[src/rtl/demux5_reg.sv]
// demux5_reg: registered 1-to-5 distributor.
// Writes data_in into one of five holding registers picked by selector. Each
// slot has a valid flag that its consumer clears with ack. Loads into a full
// slot are dropped and flagged. Every output comes straight from a flop.
module demux5_reg #(
  parameter int unsigned DATA_WIDTH = 32
) (
  input  logic                  clk,
  input  logic                  reset,
  input  logic                  load,
  input  logic [2:0]            selector,
  input  logic [DATA_WIDTH-1:0] data_in,
  input  logic [4:0]            ack,
  input  logic                  clr_err,
  output logic [DATA_WIDTH-1:0] data_out_0,
  output logic [DATA_WIDTH-1:0] data_out_1,
  output logic [DATA_WIDTH-1:0] data_out_2,
  output logic [DATA_WIDTH-1:0] data_out_3,
  output logic [DATA_WIDTH-1:0] data_out_4,
  output logic [4:0]            valid,
  output logic                  overflow,
  output logic                  bad_sel,
  output logic [7:0]            load_cnt
);

  localparam int unsigned NSLOT   = 5;
  localparam int unsigned CNT_W   = 8;
  localparam logic [2:0]  MAX_SEL = 3'd4;

  logic [DATA_WIDTH-1:0] slot_q [NSLOT];
  logic [NSLOT-1:0]      valid_q;
  logic                  overflow_q;
  logic                  bad_sel_q;
  logic [CNT_W-1:0]      load_cnt_q;

  logic [NSLOT-1:0]      load_hit_c;
  logic [NSLOT-1:0]      accept_c;
  logic                  drop_c;
  logic                  illegal_c;

  // Decode the selector and work out which load, if any, is accepted.
  always_comb begin
    load_hit_c = '0;
    accept_c   = '0;
    drop_c     = 1'b0;
    illegal_c  = load && (selector > MAX_SEL);
    for (int unsigned i = 0; i < NSLOT; i++) begin
      load_hit_c[i] = load && (selector == 3'(i));
      // A full slot can still take a new word if its consumer drains it now.
      accept_c[i]   = load_hit_c[i] && (!valid_q[i] || ack[i]);
    end
    drop_c = |(load_hit_c & valid_q & ~ack);
  end

  // Slot data registers; a slot only changes when its load is accepted.
  always_ff @(posedge clk or posedge reset) begin
    if (reset) begin
      for (int unsigned i = 0; i < NSLOT; i++) begin
        slot_q[i] <= '0;
      end
    end else begin
      for (int unsigned i = 0; i < NSLOT; i++) begin
        if (accept_c[i]) begin
          slot_q[i] <= data_in;
        end
      end
    end
  end

  // Valid flags: ack drains, an accepted load refills (refill wins).
  always_ff @(posedge clk or posedge reset) begin
    if (reset) begin
      valid_q <= '0;
    end else begin
      valid_q <= (valid_q & ~ack) | accept_c;
    end
  end

  // Sticky overflow; a new drop in the same cycle beats clr_err.
  always_ff @(posedge clk or posedge reset) begin
    if (reset) begin
      overflow_q <= 1'b0;
    end else begin
      overflow_q <= drop_c || (overflow_q && !clr_err);
    end
  end

  // Single-cycle pulse for a load aimed at a nonexistent slot.
  always_ff @(posedge clk or posedge reset) begin
    if (reset) begin
      bad_sel_q <= 1'b0;
    end else begin
      bad_sel_q <= illegal_c;
    end
  end

  // Count of accepted loads, free-running wrap.
  always_ff @(posedge clk or posedge reset) begin
    if (reset) begin
      load_cnt_q <= '0;
    end else if (|accept_c) begin
      load_cnt_q <= load_cnt_q + CNT_W'(1);
    end
  end

  assign data_out_0 = slot_q[0];
  assign data_out_1 = slot_q[1];
  assign data_out_2 = slot_q[2];
  assign data_out_3 = slot_q[3];
  assign data_out_4 = slot_q[4];
  assign valid      = valid_q;
  assign overflow   = overflow_q;
  assign bad_sel    = bad_sel_q;
  assign load_cnt   = load_cnt_q;

endmodule

[config.mk]
export PLATFORM = asap7
export DESIGN_NAME = demux5_reg
export DESIGN_NICKNAME = d
export VERILOG_FILES = /design/src/rtl/demux5_reg.sv
export SDC_FILE = /design/constraint.sdc
export NUM_CORES = 1
export LEC_CHECK = 0
export BUFFER_PORTS_ARGS = -buffer_cell BUFx3_ASAP7_75t_R
export CAP_MARGIN = 25
export CORE_ASPECT_RATIO = 0.9
export CORE_UTILIZATION = 59
export CORNER = BC
export CTS_CLUSTER_DIAMETER = 25
export CTS_CLUSTER_SIZE = 12
export DETAILED_ROUTE_END_ITERATION = 6
export HOLD_SLACK_MARGIN = 10.0
export PLACE_DENSITY_LB_ADDON = 0.3
export SETUP_SLACK_MARGIN = 15.0
export SLEW_MARGIN = 20
export SYNTH_ARGS = -nofsm -noshare
export SYNTH_HDL_FRONTEND = slang
export SYNTH_SLANG_ARGS = --single-unit
[constraint.sdc]
# times in ps, capacitances in fF
create_clock -name clk -period 1020 [get_ports clk]
set_clock_uncertainty 5 [all_clocks]
set_input_delay 255 -clock clk [delete_from_list [all_inputs] [get_ports clk]]
set_output_delay 255 -clock clk [all_outputs]
set_load 1 [all_outputs]
### Word-level counts from Yosys, hierarchy flattened

Index checks and enable logic that the tools add are counted.

| word-level totals | value |
|---|---|
| bits in registers | 175 |
| input bits | 44 |
| output and inout port bits | 175 |

| operators by class | value |
|---|---|
| $add $sub $neg | 1 |
| $lt $le $gt $ge | 1 |
| equal/unequal tests | 4 |
| bitwise operators | 5 |
| reductions and logical operators | 27 |

Operators by type and width:

| kind | number |
|---|---|
| $and 5x5->5 | 3 |
| $logic_and 1x1->1 | 12 |
| $reduce_or 5->1 | 2 |
| $add 8x1->8 const B | 1 |
| $eq 3x2->1 const B | 2 |
| $logic_not 1->1 | 6 |
| $logic_or 1x1->1 | 6 |
| $not 5->5 | 1 |
| $or 5x5->5 | 1 |
| $eq 3x1->1 const B | 1 |
| $eq 3x3->1 const B | 1 |
| $gt 3x3->1 const B | 1 |
| $logic_not 3->1 | 1 |

### Depth between registers and ports, before layout

Gate-level depths: netlist (run 1).

| logic depth | value |
|---|---|
| depth after elaboration | 6 |
| gate-level depth with buffers | 7 |
| mapped depth without buffers | 5 |

### Least setup slack after synthesis (run 1)

Ideal clock, no wire load.

| timing | value |
|---|---|
| path kind | input -> register |
| start point | input port selector[2] |
| end point | register slot_q, in the netlist data_out_4[10] |
| library setup time | 14.7 ps |
| data arrival time | 389.4 ps |
| setup slack | 610.9 ps |
| stages on the path | 7 |
| path buffers | 3 |
| cell sequence | BUFx3 NAND2x1 OR4x1 BUFx2 BUFx2 NAND2x1 OA21x2 |

| on the way | value |
|---|---|
| longest elaborated chain between the ends | 3 |

RTL lines:

| element | line | text |
|---|---|---|
| start, declared | 11 | `input logic [2:0] selector,` |
| $eq 3x3->1 | 48 | `load_hit_c[i] = load && (selector == 3'(i));` |
| $logic_and 1x1->1 | 48 |  |
| $logic_and 1x1->1 | 50 | `accept_c[i] = load_hit_c[i] && (!valid_q[i] \|\| ack[i]);` |
| end signal, assigned by index | 64 | `slot_q[i] <= data_in;` |
| end, declared | 30 | `logic [DATA_WIDTH-1:0] slot_q [NSLOT];` |

Every way passes these cells.
A chain may end at the register's enable or synchronous reset.

### Worst setup path in the final report (run 1)

| timing | value |
|---|---|
| start point | input port load |
| end point | register load_cnt_q[6], in the netlist load_cnt[6] |

| on the way | value |
|---|---|
| longest elaborated chain between the ends | 3 |

RTL lines:

| element | line | text |
|---|---|---|
| start, declared | 10 | `input logic load,` |
| $logic_and 1x1->1 | 48 |  |
| $logic_and 1x1->1 | 50 |  |
| $reduce_or 5->1 * | 101 | `end else if (\|accept_c) begin` |
| end signal, assigned | 102 | `load_cnt_q <= load_cnt_q + CNT_W'(1);` |
| end, declared | 34 | `logic [CNT_W-1:0] load_cnt_q;` |

Every way passes the cells marked *; elsewhere a longest branch is shown, timed or not.

==> out/results.tsv, run 1 <==
metric	value	unit
power_report.internal_total	0.0005785	W
grt-ovfl-total	0	
report.final.slew_viol_count	0	
grt_setup_unrepaired	no	
crit_fanout	65	
cts.root.buffer_cell	BUFx4_ASAP7_75t_R	
worstPathArrival	526	ps
critPathKind	in2reg	
synth.lib_cells_used.distinct	23	
start_util	59.75	%
m4RoutedLength	281	um
final_area	145.8	um^2
core_area	188.3	um^2
diodes	0	
first_pass_grt_wire_length	3725	um
max-cap-violations	0	
portion_of_total_power_attributed_to_sequential_cells	43.1	%
most_frequently_used_cell_type_in_the_post_synthesis_netlist	INVx1_ASAP7_75t_R	
iteration_0_drc_markers	181	
outcome	finished, final reports clean	
via_density_per_instance	6.252	
cp_endpoint_kind	flop	
vdd.ir_drop.worst	0.001999	V
dominantRegCellSynth	DFFASRHQNx1_ASAP7_75t_R	
critPathSlowestCell	OR5x2_ASAP7_75t_R	
number_of_vias_after_detailed_routing	7821	
ctsHtreeMaxLevel	4	
largest_stage_delay_worst_path	112	ps
post_synth_inst_count	762	
globalRouteTotalUtil	11.53	%
netlist_top_cells_count	181 x INVx1_ASAP7_75t_R, 175 x DFFASRHQNx1_ASAP7_75t_R, 162 x NAND2x1_ASAP7_75t_R	
post-synth-top-area-fraction	58.98	%
clock_path_buffers	2	
detailroute.wirelength.m3	1155	um
cts_tree	built	
rows	48	
critPathLaunchType	input port	
postRouteWirelength	2356	um
slew-limit-headroom	28.82	%
cts.repair.resized	0	
syn-cell-area	112.5	um^2
path_cells	BUFx3 -> INVx2 -> OR5x2 -> AND5x1 -> OR4x1 -> XNOR2x2	
drtPass1Iterations	4	
drcViolationCount	0	
synth-seq-cells	175	
min_period_over_period	47.66	%
routedLengthm2	808	um
areaGrowthSynthToFinish	29.63	%
power_switching_share	30.19	%
post-dp-hpwl	1675	um
final_nets	1186	
die-area	249.9	um^2
power.density	5684	nW/um^2
grt_max_degree	110	
critPathRequiredTime	1060	ps
post-synth-top-area-cell	DFFASRHQNx1_ASAP7_75t_R	
fmax	2057	MHz
combinationalPowerShare	30.5	%
cts_post_setup_buffers_inserted	0	
ys_warn_count	1	
routabilityCongestion	0.5862	
finalHoldViolations	0	
clockPowerShare	26.4	%
top_layer_used	M5	
cts_made_buffers	17	
path_buf_inv	2	
placement.cell_area	139.7	um^2
period_minus_slack	486.1	ps
synthTopCellsByArea	DFFASRHQNx1_ASAP7_75t_R 59%, OA21x2_ASAP7_75t_R 15%, NAND2x1_ASAP7_75t_R 13%	
postRouteAntennaNets	0	
clkLatencyLatePin	62	ps
layout.filler_cells	901	
p_leak	76.39	nW
cts_num_sinks	175	
hp-class	reg2reg	
ios	219	
drive_gt1_share	37.40	%
tns	0	ps
first_global_vias	7364	
path_clk_slew	14	ps
switchingPower	0.0002503	W
cts.hold.buffers_added	0	
timing_worst_slew_pin_value	227.8	ps
setup-violations-final	0	
routed_wire_length_per_instance	1.883	um
synth.avg_cell_area	0.1476	um^2
path_delay_family	simple AND/OR/NAND/NOR gates	
port_buffers	218	
synth-seq-area-share	58.98	%
chipWidth	16.55	um
floorplan.die.height	15.10	um
post_synthesis_async_set_or_reset_flop_share	100.0	%
-- state kept, by name, summed over array words and instances (netlist names) --
signal,flops
bad_sel,1
data_out_2,32
data_out_1,32
overflow,1
data_out_0,32
load_cnt,8
data_out_4,32
valid,5
data_out_3,32
-- worst paths after layout --
check	startpoint	to	slack, ps	cells after the start
worst max-delay path	load	load_cnt[6]	534	6
worst min-delay path	load_cnt[7]	load_cnt[7]	37	2
max in group asynchronous	reset	data_out_0[0]	656	3
worst min register to register	load_cnt[7]	load_cnt[7]	37	2
worst max register to register	valid[0]	load_cnt[6]	691	5
min in group asynchronous	reset	data_out_4[17]	203	2
-- power groups by stage --
stage / registers [W] / clock network (W) / logic (W)
finish: 0.000357 / 0.000219 / 0.000253
global route: 0.000360 / 0.000227 / 0.000265
CTS: 0.000357 / 0.000220 / 0.000254
detailed placement: 0.000361 / 0 / 0.000253
global placement: 0.000361 / 0 / 0.000249
floorplan: 0.000358 / 0 / 0.000150
-- tightest hold or removal path, cell delays in order, from the launching register on --
cell and delay, ps:
DFFASRHQNx1_ASAP7_75t_R 38, INVx1_ASAP7_75t_R 10, XNOR2x1_ASAP7_75t_R 7
-- stage by stage --
| stage | power, W | std cells | util [%] | setup slack (ps) | hold WS [ps] |
|---|---|---|---|---|---|
| after floorplan | 0.0005080 | 936 | - | 430.4 | 37.35 |
| after global placement | 0.0006101 | 1217 | 74.21 | 485.6 | 37.14 |
| after detailed placement | 0.0006137 | 1217 | 74.21 | 483.4 | 37.22 |
| after CTS | 0.0008303 | 1249 | 77.11 | 542.0 | 37.57 |
| after global routing | 0.0008521 | 1251 | 77.46 | 528.8 | 39.91 |
| final | 0.0008289 | 1251 | 77.46 | 533.9 | 37.12 |
-- cells by family (layout without fill, tap and decap cells) --
family / count (synthesis) / count (layout) / synth area share [%]
other: 1 / 175 / 0.03889
flip-flops: 175 / 175 / 58.98
buffers and inverters: 221 / 440 / 9.682
AO/OA/AOI/OAI: 168 / 168 / 15.24
AND/OR/NAND/NOR: 190 / 190 / 15.04
XOR/XNOR: 7 / 7 / 1.024
-- layer usage --
| layer | global-route usage (%) | up-vias |
|---|---|---|
| M4 | 4.153 | 142 |
| M5 | 3.693 | 0 |
| M2 | 26.86 | 4199 |
| M6 | 0 | 0 |
| M1 | - | 2870 |
| M3 | 22.38 | 610 |
| M7 | 0 | - |
-- placed cells by master (no fill, tap or decap), types with 4 or more instances in the layout --
cell                       n
NAND2x1_ASAP7_75t_R      162
AO21x1_ASAP7_75t_R         4
BUFx10_ASAP7_75t_R        16
DFFASRHQNx1_ASAP7_75t_R  175
INVx1_ASAP7_75t_R        180
OR5x2_ASAP7_75t_R          4
OR4x1_ASAP7_75t_R          4
BUFx3_ASAP7_75t_R        222
OR3x1_ASAP7_75t_R          4
OA21x2_ASAP7_75t_R       160
TIEHIx1_ASAP7_75t_R      175
XNOR2x2_ASAP7_75t_R        5
NOR2x1_ASAP7_75t_R         7
INVx5_ASAP7_75t_R          7
-- final cells by class --
type / instances / area [um^2] / area share [%]
inverters: 183 / 8.063 / 5.529
flip-flops and latches: 175 / 66.34 / 45.50
multi-input cells: 365 / 35.28 / 24.20
well taps: 96 / 2.799 / 1.920
clock buffers: 20 / 3.849 / 2.640
repair buffers: 225 / 20.21 / 13.86
clock inverters: 12 / 1.618 / 1.110
tie cells: 175 / 7.655 / 5.249
No activity file was read; power rests on OpenSTA's default activity.
==> run 2, diff against run 1 <==
--- a/config.mk
+++ b/config.mk
@@ -8,7 +8,7 @@
 export BUFFER_PORTS_ARGS = -buffer_cell BUFx3_ASAP7_75t_R
 export CAP_MARGIN = 25
 export CORE_ASPECT_RATIO = 0.9
-export CORE_UTILIZATION = 59
+export CORE_UTILIZATION = 54
 export CORNER = BC
 export CTS_CLUSTER_DIAMETER = 25
 export CTS_CLUSTER_SIZE = 12
==> constraint.sdc (replaced) <==
# times in ps, capacitances in fF
create_clock -name clk -period 500 [get_ports clk]
set_clock_uncertainty 5 [all_clocks]
set_input_delay 125 -clock clk [delete_from_list [all_inputs] [get_ports clk]]
set_output_delay 125 -clock clk [all_outputs]
set_load 1 [all_outputs]
==> out/results.tsv, run 2 (same netlist as run 1, synthesis figures left out) <==
metric	value	unit	change
first_pass_grt_wire_length	3767	um	was 3725 um
hp-class	reg2reg		unchanged
grt_setup_unrepaired	no		unchanged
footprint_of_the_multi_input_gates	35.28	um^2	unchanged
fin_worst_hold_slack	37.27	ps	was 37.12 ps
drcViolationCount	0		unchanged
timing_worst_slew_pin_value	129.0	ps	was 227.8 ps
postRouteWirelength	2378	um	was 2356 um
sequential_cell_area	66.34	um^2	unchanged
critPathRequiredTime	540	ps	was 1060 ps
critPathKind	in2reg		unchanged
worstPathArrival	331	ps	was 526 ps
chipWidth	17.21	um	was 16.55 um
ios	219		unchanged
start_util	54.91	%	was 59.75%
cts_made_buffers	17		unchanged
fin_util	71.77	%	was 77.46%
crit_fanout	46		was 65
number_of_vias_after_detailed_routing	7910		was 7,821
post-dp-hpwl	1695	um	was 1675 um
period_minus_slack	290.9	ps	
postRouteAntennaNets	0		unchanged
iteration_0_drc_markers	133		was 181
clock_path_buffers	2		unchanged
drive_gt1_share	37.62	%	was 37.40%
grt-ovfl-total	0		unchanged
areaGrowthSynthToFinish	30.69	%	was 29.63%
power.total	0.001682	W	was 0.0008289 W
cts.root.buffer_cell	BUFx4_ASAP7_75t_R		unchanged
floorplan.die.height	15.69	um	was 15.10 um
rows	50		was 48
first_global_vias	7317		was 7,364
port_buffers	218		unchanged
cts_tree	built		unchanged
routed_wire_length_per_instance	1.889	um	was 1.883 um
power.density	11440	nW/um^2	was 5684 nW/um^2
r2r_slack	235	ps	was 691 ps
critPathLaunchType	input port		unchanged
fmax	3438	MHz	
core_area	204.8	um^2	was 188.3 um^2
ctsHtreeMaxLevel	4		unchanged
globalRouteTotalUtil	10.84	%	was 11.53%
via_density_per_instance	6.283		was 6.252
worstRegToRegCells	5		unchanged
diodes	0		unchanged
cts_post_setup_buffers_inserted	0		unchanged
routedLengthm2	847	um	was 808 um
vdd.ir_drop.worst	0.004224	V	was 0.001999 V
report.final.slew_viol_count	0		unchanged
final_cell_mix	224 x BUFx3_ASAP7_75t_R, 180 x INVx1_ASAP7_75t_R, 175 x DFFASRHQNx1_ASAP7_75t_R, 175 x TIEHIx1_ASAP7_75t_R, 162 x NAND2x1_ASAP7_75t_R		was 222 x BUFx3_ASAP7_75t_R, 180 x INVx1_ASAP7_75t_R, 175 x DFFASRHQNx1_ASAP7_75t_R, 175 x TIEHIx1_ASAP7_75t_R, 162 x NAND2x1_ASAP7_75t_R
routabilityCongestion	0.5701		was 0.5862
outcome	finished, final reports clean		unchanged
clkLatencyLatePin	65	ps	was 62 ps
layout.cells.non_filler	1259		was 1,251
min_period_over_period	58.18	%	
layout.filler_cells	1056		was 901
setup-violations-final	0		unchanged
path_clk_slew	17	ps	was 14 ps
timing.rr.start	valid[1]		was valid[0]
cts_num_sinks	175		unchanged
drtPass1Iterations	4		unchanged
final_nets	1190		was 1,186
m4RoutedLength	284	um	was 281 um
mostFrequentLayoutCell	BUFx3_ASAP7_75t_R		unchanged
detailroute.wirelength.m3	1143	um	was 1155 um
startpoint	load		unchanged
p_leak	77.47	nW	was 76.39 nW
rr_endpoint	data_out_1[0]		was load_cnt[6]
slew-limit-headroom	59.69	%	was 28.82%
tns	0	ps	unchanged
cts.repair.resized	0		unchanged
grt_max_degree	65		was 110
die-area	270.1	um^2	was 249.9 um^2
finalHoldViolations	0		unchanged
placedCellCount	1224		was 1,217
crit_end	data_out_1[0]		was load_cnt[6]
cp_endpoint_kind	flop		unchanged
cts.hold.buffers_added	0		unchanged
max-cap-violations	0		unchanged
## run 2: area by class of cell
cell class                 count  area share [%]
clock buffer                  20           2.509
clock inverter                12           1.388
inverter                     183           5.484
multi-input combinational    365           24.00
sequential                   175           45.13
tap                          100           1.984
tie                          175           5.207
timing repair buffer         229           14.30
## run 2: power breakdown
group          internal (W)  switching [W]  leakage, nW
sequential         0.000635      0.0000925         21.5
clock              0.000221       0.000218         4.41
combinational      0.000314       0.000201         51.5
total               0.00117       0.000512         77.5
## run 2: worst max-delay path, cell delays in order
cell and delay, ps:
BUFx3_ASAP7_75t_R 14, INVx2_ASAP7_75t_R 9, OR5x2_ASAP7_75t_R 66, BUFx3_ASAP7_75t_R 58, NAND2x1_ASAP7_75t_R 21, OA21x2_ASAP7_75t_R 18
## run 2: how the worst min path moves through the flow
stage | from | endpoint | cells past startpoint
final | load_cnt[7] | load_cnt[7] | 2
after global routing | load_cnt[7] | load_cnt[7] | 2
after CTS | load_cnt[7] | load_cnt[7] | 2
after detailed placement | load_cnt[7] | load_cnt[7] | 2
after global placement | load_cnt[7] | load_cnt[7] | 2
after floorplan | load_cnt[7] | load_cnt[7] | 2
## run 2: through the flow
stage          area (um^2)  setup WS (ps)
5_1_grt              147.0          202.4
4_1_cts              146.0          209.7
2_1_floorplan        120.1          40.42
3_3_place_gp         140.0          153.9
6_report             147.0          209.1
3_5_place_dp         140.3          153.6
## run 2: layer usage
metal | global-route usage (%) | up-vias | part of all wire, %
M1 | - | 2877 | -
M2 | 25.49 | 4264 | 36
M3 | 20.70 | 621 | 48
M4 | 4.262 | 146 | 12
M5 | 3.216 | 2 | 4.3
M6 | 0 | 0 | 0
M7 | 0 | - | 0
==> run 3, diff against run 2 <==
--- a/config.mk
+++ b/config.mk
@@ -5,10 +5,11 @@
 export SDC_FILE = /design/constraint.sdc
 export NUM_CORES = 1
 export LEC_CHECK = 0
+export ABC_AREA = 1
 export BUFFER_PORTS_ARGS = -buffer_cell BUFx3_ASAP7_75t_R
 export CAP_MARGIN = 25
 export CORE_ASPECT_RATIO = 0.9
-export CORE_UTILIZATION = 54
+export CORE_UTILIZATION = 55
 export CORNER = BC
 export CTS_CLUSTER_DIAMETER = 25
 export CTS_CLUSTER_SIZE = 12
==> constraint.sdc (replaced) <==
# times in ps, capacitances in fF
create_clock -name clk -period 300 [get_ports clk]
set_clock_uncertainty 5 [all_clocks]
set_input_delay 75 -clock clk [delete_from_list [all_inputs] [get_ports clk]]
set_output_delay 75 -clock clk [all_outputs]
set_load 1 [all_outputs]
==> out/results.tsv, run 3 <==
metric	value	unit	change
fmax	4324	MHz	
final_cell_mix	221 x BUFx3_ASAP7_75t_R, 178 x INVx1_ASAP7_75t_R, 175 x DFFASRHQNx1_ASAP7_75t_R, 175 x TIEHIx1_ASAP7_75t_R, 172 x NOR2x1_ASAP7_75t_R		was 224 x BUFx3_ASAP7_75t_R, 180 x INVx1_ASAP7_75t_R, 175 x DFFASRHQNx1_ASAP7_75t_R, 175 x TIEHIx1_ASAP7_75t_R, 162 x NAND2x1_ASAP7_75t_R
final_nets	1209		was 1,190
first_pass_grt_wire_length	3735	um	was 3767 um
clkLatencyLatePin	64	ps	was 65 ps
layout.filler_cells	1066		was 1,056
routed_wire_length_per_instance	1.843	um	was 1.889 um
final_area	147.1	um^2	was 147.0 um^2
path_buf_inv	2		was 3
cts_tree	built		unchanged
iteration_0_drc_markers	225		was 133
tns	0	ps	unchanged
path_cells	INVx1 -> BUFx3		was BUFx3 -> INVx2 -> OR5x2 -> BUFx3 -> NAND2x1 -> OA21x2
global_route.usage.m4	4.280	%	was 4.262%
report.final.slew_viol_count	0		unchanged
post-dp-hpwl	1740	um	was 1695 um
setup-violations-final	0		unchanged
dominantRegCellSynth	DFFASRHQNx1_ASAP7_75t_R		unchanged
post_synth_inst_count	778		was 762
period_minus_slack	231.3	ps	
ios	219		unchanged
post_synthesis_async_set_or_reset_flop_share	100.0	%	unchanged
drcViolationCount	0		unchanged
areaGrowthSynthToFinish	28.81	%	was 30.69%
via_density_per_instance	6.190		was 6.283
diodes	0		unchanged
number_of_vias_after_detailed_routing	7911		was 7,910
synth.avg_cell_area	0.1468	um^2	was 0.1476 um^2
critPathLaunchType	flop		was input port
hp-class	in2reg		was reg2reg
clock_path_buffers	2		unchanged
startpoint	load_cnt[2]		was load
placement.cell_area	141.9	um^2	was 140.3 um^2
post-synth-top-area-fraction	58.08	%	was 58.98%
cts.root.buffer_cell	BUFx4_ASAP7_75t_R		unchanged
synthTopCellsByArea	DFFASRHQNx1_ASAP7_75t_R 58%, NOR2x1_ASAP7_75t_R 13%, AO21x1_ASAP7_75t_R 12%		was DFFASRHQNx1_ASAP7_75t_R 59%, OA21x2_ASAP7_75t_R 15%, NAND2x1_ASAP7_75t_R 13%
post-synth-top-area-cell	DFFASRHQNx1_ASAP7_75t_R		unchanged
cts.hold.buffers_added	0		unchanged
drive_gt1_share	24.45	%	was 37.62%
port_buffers	218		unchanged
core_area	204.1	um^2	was 204.8 um^2
critPathRequiredTime	220	ps	was 540 ps
critPathSlowestCell	DFFASRHQNx1_ASAP7_75t_R		was OR5x2_ASAP7_75t_R
postRouteWirelength	2355	um	was 2378 um
drtPass1Iterations	4		unchanged
postRouteAntennaNets	0		unchanged
grt_util_m2	24.86	%	was 25.49%
syn-cell-area	114.2	um^2	was 112.5 um^2
path_delay_family	flip-flops		was simple AND/OR/NAND/NOR gates
cp_endpoint_kind	output port		was flop
grt_setup_unrepaired	no		unchanged
chipWidth	17.19	um	was 17.21 um
ys_warn_count	1		unchanged
most_frequently_used_cell_type_in_the_post_synthesis_netlist	INVx1_ASAP7_75t_R		unchanged
finalHoldViolations	0		unchanged
ctsHtreeMaxLevel	4		unchanged
p_leak	66.27	nW	was 77.47 nW
grt_max_degree	65		unchanged
gr-usage-m3	20.54	%	was 20.70%
outcome	finished, final reports clean		unchanged
critPathKind	reg2out		was in2reg
timing.rr.start	valid[3]		was valid[1]
grt-ovfl-total	0		unchanged
mostFrequentLayoutCell	BUFx3_ASAP7_75t_R		unchanged
synth.lib_cells_used.distinct	29		was 23
vdd.ir_drop.worst	0.005890	V	was 0.004224 V
hold_start	selector[2]		was load_cnt[7]
rows	50		unchanged
power.density	19490	nW/um^2	was 11,440 nW/um^2
worstPathArrival	151	ps	was 331 ps
slew-limit-headroom	61.76	%	was 59.69%
cts.repair.resized	0		unchanged
max-cap-violations	0		unchanged
min_period_over_period	77.09	%	
cts_made_buffers	17		unchanged
start_util	55.96	%	was 54.91%
netlist_top_cells_count	179 x INVx1_ASAP7_75t_R, 175 x DFFASRHQNx1_ASAP7_75t_R, 172 x NOR2x1_ASAP7_75t_R		was 181 x INVx1_ASAP7_75t_R, 175 x DFFASRHQNx1_ASAP7_75t_R, 162 x NAND2x1_ASAP7_75t_R
cts_post_setup_buffers_inserted	0		unchanged
routabilityCongestion	0.5565		was 0.5701
global_route.peak_usage_layer	M2		unchanged
cts_num_sinks	175		unchanged
largest_stage_delay_worst_path	51	ps	was 66 ps
crit_fanout	3		was 46
synth-seq-cells	175		unchanged
first_global_vias	7431		was 7,317
globalRouteTotalUtil	10.73	%	was 10.84%
die-area	269.4	um^2	was 270.1 um^2
floorplan.die.height	15.67	um	was 15.69 um
timing_worst_slew_pin_value	122.4	ps	was 129.0 ps
synth-seq-area-share	58.08	%	was 58.98%
path_clk_slew	14	ps	was 17 ps
## run 3: logic make-up (layout without fill, tap and decap cells)
group                     after synthesis  count (layout)  share of synthesized area (%)
AOI/OAI and AO/OA                     173             173                          13.57
DFF                                   175             175                          58.08
xor gates and xnor gates                8               8                          1.136
other                                   1             175                        0.03829
and+or+nand+nor                       202             202                          16.71
buffers and inverters                 219             445                          10.47
## run 3: power by group
part / total (W) / switching [W] / internal [W]
clock network: 0.000744 / 0.000362 / 0.000382
registers: 0.00119 / 0.000164 / 0.00103
logic: 0.000933 / 0.000393 / 0.000541
## run 3: layout make-up
class	count	area, um^2	share of cell area [%]
inverters	184	8.209	5.579
tie cells	175	7.655	5.203
clock inverters	13	1.458	0.9910
repair buffers	229	20.50	13.93
multi-input cells	383	36.28	24.66
clock buffers	19	3.776	2.567
well taps	100	2.916	1.982
flip-flops and latches	175	66.34	45.09
## run 3: final timing paths
kind,to,slack (ps),cells past startpoint
setup / recovery,load_cnt[2],69,2
hold reg to reg,data_out_3[19],48,2
hold / removal,bad_sel,19,2
min in group asynchronous,data_out_1[10],22,2
max in group asynchronous,data_out_3[20],180,3
setup reg to reg,load_cnt[7],85,7
## run 3: layer usage
layer / share of wire (%) / up-vias / wire [um]
M1: - / 2908 / -
M2: 35 / 4298 / 827
M3: 48 / 580 / 1119
M4: 13 / 125 / 303
M5: 4.5 / 0 / 105
M6: 0 / 0 / 0
M7: 0 / - / 0
## run 3: through the flow
step                worst slack [ps]  instances  utilization (%)  power [W]  hold WS, ps
floorplan                      60.07        952                -   0.001734        45.65
global placement               36.07       1246            69.51   0.002127        47.77
detailed placement             33.93       1246            69.51   0.002142        47.72
CTS                            68.47       1278            72.08   0.002877        18.65
global route                   60.82       1278            72.08   0.002956        15.43
finish                         68.73       1278            72.08   0.002868        18.76
